--- src/rtl/fos_tdm_sched.sv ---
// fos_tdm_sched: time-division-multiplexed first-order IIR filter.
//
// NCH channels share a single multiply-add datapath that computes
//     y = x + b1[k]*xprev[k] + a1[k]*yprev[k]   (unsigned, modulo 2^DW)
// Each cycle a round-robin arbiter picks at most one requesting channel.
//
// Ports:
//   clk, reset            clock, synchronous active-low reset
//   in_valid/in_data      per-channel sample requests (channel k at [k*DW +: DW])
//   in_ready              one-hot grant, or all zero
//   out_valid/out_data    registered filter result, held under backpressure
//   out_ch/out_ready      channel of the result, downstream accept
//   cfg_we/cfg_clr        write coefficients / clear history of cfg_ch
//   cfg_ch/cfg_a1/cfg_b1  configuration target channel and coefficients
module fos_tdm_sched #(
    parameter int NCH = 4,
    parameter int DW  = 32,
    parameter int CW  = 11,
    localparam int CHW = $clog2(NCH)
) (
    input  logic              clk,
    input  logic              reset,
    input  logic [NCH-1:0]    in_valid,
    input  logic [NCH*DW-1:0] in_data,
    output logic [NCH-1:0]    in_ready,
    output logic              out_valid,
    output logic [DW-1:0]     out_data,
    output logic [CHW-1:0]    out_ch,
    input  logic              out_ready,
    input  logic              cfg_we,
    input  logic              cfg_clr,
    input  logic [CHW-1:0]    cfg_ch,
    input  logic [CW-1:0]     cfg_a1,
    input  logic [CW-1:0]     cfg_b1
);

    logic [CW-1:0]  a1_q    [NCH];
    logic [CW-1:0]  b1_q    [NCH];
    logic [DW-1:0]  xprev_q [NCH];
    logic [DW-1:0]  yprev_q [NCH];

    logic [CHW-1:0] rr_q, rr_d;
    logic           out_valid_q, out_valid_d;
    logic [DW-1:0]  out_data_q, out_data_d;
    logic [CHW-1:0] out_ch_q, out_ch_d;

    logic           slot_free;
    logic           grant_found;
    logic [CHW-1:0] grant_idx;
    logic [CHW-1:0] idx;
    logic           accept;
    logic [DW-1:0]  x;
    logic [DW-1:0]  y;

    assign slot_free = !out_valid_q || out_ready;

    // Round-robin search starting at rr_q; NCH is a power of two, so the
    // CHW-bit addition wraps from NCH-1 back to 0 on its own.
    always_comb begin
        grant_found = 1'b0;
        grant_idx   = '0;
        idx         = '0;
        for (int i = 0; i < NCH; i++) begin
            idx = rr_q + CHW'(i);
            if (!grant_found && in_valid[idx]) begin
                grant_found = 1'b1;
                grant_idx   = idx;
            end
        end
    end

    // The grant is suppressed during reset so no sample is consumed while
    // the state is being cleared.
    assign accept   = reset && slot_free && grant_found;
    assign in_ready = accept ? ({{(NCH-1){1'b0}}, 1'b1} << grant_idx) : '0;

    // Shared datapath: coefficients are zero-extended and every term is
    // truncated to DW bits, which gives the required modulo-2^DW result.
    always_comb begin
        x = in_data[int'(grant_idx)*DW +: DW];
        y = x
          + DW'(b1_q[grant_idx]) * xprev_q[grant_idx]
          + DW'(a1_q[grant_idx]) * yprev_q[grant_idx];
    end

    // Next-state for the arbiter pointer and the output register. A new
    // accept always overwrites the slot; otherwise the slot drains on
    // out_ready or holds its contents.
    always_comb begin
        rr_d        = rr_q;
        out_valid_d = out_valid_q;
        out_data_d  = out_data_q;
        out_ch_d    = out_ch_q;
        if (accept) begin
            rr_d        = grant_idx + CHW'(1);
            out_valid_d = 1'b1;
            out_data_d  = y;
            out_ch_d    = grant_idx;
        end else if (out_ready) begin
            out_valid_d = 1'b0;
        end
    end

    // History and coefficients. The clear is written after the accept
    // update so that it wins for the stored history, while the result of
    // the same cycle was already computed from the old history.
    always_ff @(posedge clk) begin
        if (!reset) begin
            rr_q        <= '0;
            out_valid_q <= 1'b0;
            out_data_q  <= '0;
            out_ch_q    <= '0;
            for (int k = 0; k < NCH; k++) begin
                a1_q[k]    <= '0;
                b1_q[k]    <= '0;
                xprev_q[k] <= '0;
                yprev_q[k] <= '0;
            end
        end else begin
            rr_q        <= rr_d;
            out_valid_q <= out_valid_d;
            out_data_q  <= out_data_d;
            out_ch_q    <= out_ch_d;
            if (accept) begin
                xprev_q[grant_idx] <= x;
                yprev_q[grant_idx] <= y;
            end
            if (cfg_clr) begin
                xprev_q[cfg_ch] <= '0;
                yprev_q[cfg_ch] <= '0;
            end
            if (cfg_we) begin
                a1_q[cfg_ch] <= cfg_a1;
                b1_q[cfg_ch] <= cfg_b1;
            end
        end
    end

    assign out_valid = out_valid_q;
    assign out_data  = out_data_q;
    assign out_ch    = out_ch_q;

endmodule

--- config.mk ---
export PLATFORM = ihp-sg13g2
export DESIGN_NAME = fos_tdm_sched
export DESIGN_NICKNAME = d
export VERILOG_FILES = /design/src/rtl/fos_tdm_sched.sv
export SDC_FILE = /design/constraint.sdc
export NUM_CORES = 2
export LEC_CHECK = 0
export ABC_CLOCK_PERIOD_IN_PS = 12130
export BUFFER_PORTS_ARGS = -buffer_cell sg13g2_buf_2
export CAP_MARGIN = 20
export CORE_MARGIN = 20
export CORE_UTILIZATION = 30
export DETAILED_ROUTE_END_ITERATION = 8
export GPL_TIMING_DRIVEN = 0
export PLACE_DENSITY = 0.52
export SETUP_SLACK_MARGIN = 0.4
export SKIP_LAST_GASP = 1
export SYNTH_ARGS = -nofsm -noshare
export SYNTH_HDL_FRONTEND = slang
export SYNTH_SLANG_ARGS = --single-unit
export TNS_END_PERCENT = 5
--- constraint.sdc ---
create_clock -name clk -period 12.13 [get_ports clk]
set_input_delay 1.213 -clock clk [delete_from_list [all_inputs] [get_ports clk]]
set_output_delay 1.213 -clock clk [all_outputs]
set_load 0.01 [all_outputs]
==> impl_metrics.yaml <==
critical_path:
  regToRegStartpoint: "rr_q[0]"
  timing.critical_path.to: "out_data[31]"
  required_ns: 12.30
  r2r_slack_ns: 1.77
  cp_common_cell: "buf_1"
  end_kind: "register"
  rr_worst_depth: 46
  start_kind: "input port"
  critPathLaunch: "in_valid[2]"
  critPathKind: "in -> reg"
  slowest_delay_ns: 0.39
  arrival_ns: 11.16
  cpMaxStageDelayCell: "buf_1"
  cp_max_fo: 8
  rr_endpoint: "out_data[31]"
yosys:
  yosysWarnings: 1
  synth_top_cell_by_area: "dfrbpq_1"
  yosys.area.top_type_share_pct: 21.4
  seq_area_frac_synth_pct: 21.4
  synth.most_common_cell: "nand2_1"
  ys_top_cells_by_area: "dfrbpq_1 (21%), xnor2_1 (13%), nand2_1 (8.8%), o21ai_1 (6.6%), mux4_1 (6.5%)"
  synthFlopType: "dfrbpq_1"
  synth_cell_types: 40
  synthCells: 6839
  synth_seq_cells: 381
  yosys-top-cells-count: "nand2_1 (1,061), xnor2_1 (792), o21ai_1 (639)"
  avgSynthCellArea_um2: 12.8
  syn_area_um2: 87400
route:
  vias: 53100
  post-route-drc-count: 0
  wire_per_inst_um: 38.9
  drt_iter0_markers: 4285
  finalWirelength_um: 306000
  ant_nets: 0
  drtPass1Iterations: 5
  via_per_inst: 6.75
timing:
  fmax_mhz: 90.9
  fin_crit_ns: 11.00
  post-route-worst-setup-slack_ns: 1.13
  grt_setup_unrepaired: "false"
  tightest_slew_ns: 0.917
  finalHoldViolations: 0
  slew_headroom_pct: 63.4
  setup-tns-final_ns: 0
  drv_fanout: 0
  setup_violations: 0
  clock_skew_ns: 0.0150
  min_period_over_period_pct: 90.7
  slew_violations: 0
placement:
  post-place-ws_ns: 0.148
  io_buffers: 194
  hpwl_um: 267000
  placed_cell_area_um2: 94800
  placed_cells: 7806
  place_congestion: 0.548
pwr:
  peakVddDrop_mv: 2.37
  cellLeakagePower_nw: 12400
  power_density_nw_per_um2: 53.6
grt:
  grt-ovfl-total: 0
  grt_antenna_before_repair: 7
  grt_max_degree: 9
  grt_pass1_wl_um: 421000
  grt_usage_pct: 11.3
  grt_pass1_vias: 49700
final_layout:
  drive_above_1_share_pct: 7.39
  stdcell_area_um2: 97400
  synthToLayoutAreaGrowth_pct: 11.5
  nNetsFinal: 8028
  multi_input_area_um2: 59300
  antenna_cells: 0
  layout.cells.non_filler: 7866
  finish.utilization_pct: 33.6
  regArea_um2: 18700
  nFillCells: 19500
clock_network:
  clk_latency_ns: 0.30
  h-tree-depth: 3
  cts_max_path_buffers: 3
  clock-sinks: 381
  postCtsHoldBufs: 0
  clkSlewWorstSetupHoldPaths_ns: 0.03
  numCtsBuffers: 57
  cts_tree: "done"
  root_buffer: "buf_16"
die:
  rows: 142
  die_y_um: 580
  core_um2: 290000
  n_tap_cell: 0
  num_io_pins: 200
  die-area_um2: 336000
  initial_core_util_pct: 30.2
  fp.dieW_um: 580
min_path:
  holdPathStages: 2
  hp-class: "reg -> reg"
flow_run:
  drv_cap: 0
run_status:
  status: "finished clean"
-- sequential cells by signal, summed over array words and instances, names as in the netlist --
| register | cells |
|---|---|
| out_ch | 2 |
| yprev_q | 128 |
| rr_q | 2 |
| out_valid | 1 |
| a1_q | 44 |
| b1_q | 44 |
| out_data | 32 |
| xprev_q | 128 |
-- final cells by class --
type,count,share of cell area (%)
clock buffers,58,2.68
multi-input cells,5435,60.9
tie cells,381,2.84
plain buffers,764,8.27
inverters,258,1.44
repair buffers,589,4.76
flip-flops and latches,381,19.2
-- cells by family (layout without fill, tap and decap cells) --
| family | after synthesis | count (layout) | share of synthesized area [%] |
|---|---|---|---|
| compound gates | 1611 | 1611 | 18.6 |
| buf+inv | 1022 | 1669 | 10.8 |
| xor+xnor | 1001 | 1001 | 16.6 |
| flops | 381 | 381 | 21.4 |
| simple gates | 2639 | 2639 | 25.4 |
| mux | 184 | 184 | 7.20 |
| other cells | 1 | 381 | 0.00830 |
-- worst min-delay path by stage --
stage	startpoint	end	slack, ns
final	b1_q[0][10]	b1_q[0][10]	0.29
after global routing	xprev_q[2][20]	xprev_q[2][20]	0.31
after CTS	a1_q[0][3]	a1_q[0][3]	0.29
after detailed placement	a1_q[0][3]	a1_q[0][3]	0.29
after global placement	b1_q[0][10]	b1_q[0][10]	0.28
after floorplan	a1_q[0][0]	a1_q[0][0]	0.27
-- cells in the final DEF, fill, tap and decap left out, types with 2 or more instances in the layout --
master | Yosys | layout
buf_16 | 12 | 69
nor3_1 | 69 | 69
buf_4 | 89 | 90
nand2b_2 | 3 | 3
xnor2_1 | 792 | 792
nor2_1 | 406 | 406
or4_1 | 10 | 10
o21ai_1 | 639 | 639
nor2b_1 | 156 | 156
nor4_1 | 26 | 25
nand3_1 | 362 | 362
mux4_1 | 148 | 148
nor3_2 | 2 | 2
xor2_1 | 209 | 209
tiehi | 1 | 381
nand4_1 | 134 | 134
nand3b_1 | 9 | 9
mux2_1 | 36 | 36
inv_1 | 258 | 258
and3_1 | 59 | 59
buf_2 | 120 | 316
buf_8 | 73 | 74
dfrbpq_1 | 381 | 381
or2_1 | 64 | 64
nand2b_1 | 76 | 76
nor2_2 | 2 | 2
buf_1 | 470 | 862
a22oi_1 | 137 | 137
or3_1 | 54 | 54
a21o_1 | 178 | 178
a21oi_2 | 18 | 18
and2_1 | 124 | 124
and4_1 | 16 | 16
a21oi_1 | 525 | 525
nor4_2 | 3 | 4
a221oi_1 | 114 | 114
nand2_1 | 1061 | 1061
-- power breakdown --
part           internal [W]  switching [W]  total [W]
registers           0.00193      0.0000751    0.00201
clock network      0.000690       0.000407    0.00111
logic              0.000778        0.00133    0.00211
total               0.00340        0.00181    0.00522
-- critical path: cells and delay by family --
kind                      cells  cell delay [ns]
buffers and inverters        21             5.01
AOI/OAI and AO/OA            14             2.76
and+or+nand+nor               6             0.82
xor gates and xnor gates      5             0.93
muxes                         1             0.36
-- layer usage --
metal   global-route usage [%]  routed length, µm  share of wire [%]
Metal5                  0.0589               1050               0.34
Metal4                    1.22              26300                8.6
Metal3                    18.3             136000                 44
Metal2                    26.5             143000                 47
-- metrics by stage --
stage | power [W] | hold WS, ns
2_1_floorplan | 0.00330 | 0.266
3_3_place_gp | 0.00398 | 0.280
3_5_place_dp | 0.00411 | 0.288
4_1_cts | 0.00520 | 0.294
5_1_grt | 0.00543 | 0.313
6_report | 0.00522 | 0.292
-- what timing repair did --
| item | 4_1_cts | 5_1_grt |
|---|---|---|
| gates resized for setup | 0 | 3 |
| setup buffers | 0 | 2 |
| endpoints found under the hold margin | 0 | 0 |
| endpoints found under the setup margin | 0 | 31 |
(Power assumes the default switching activity.)
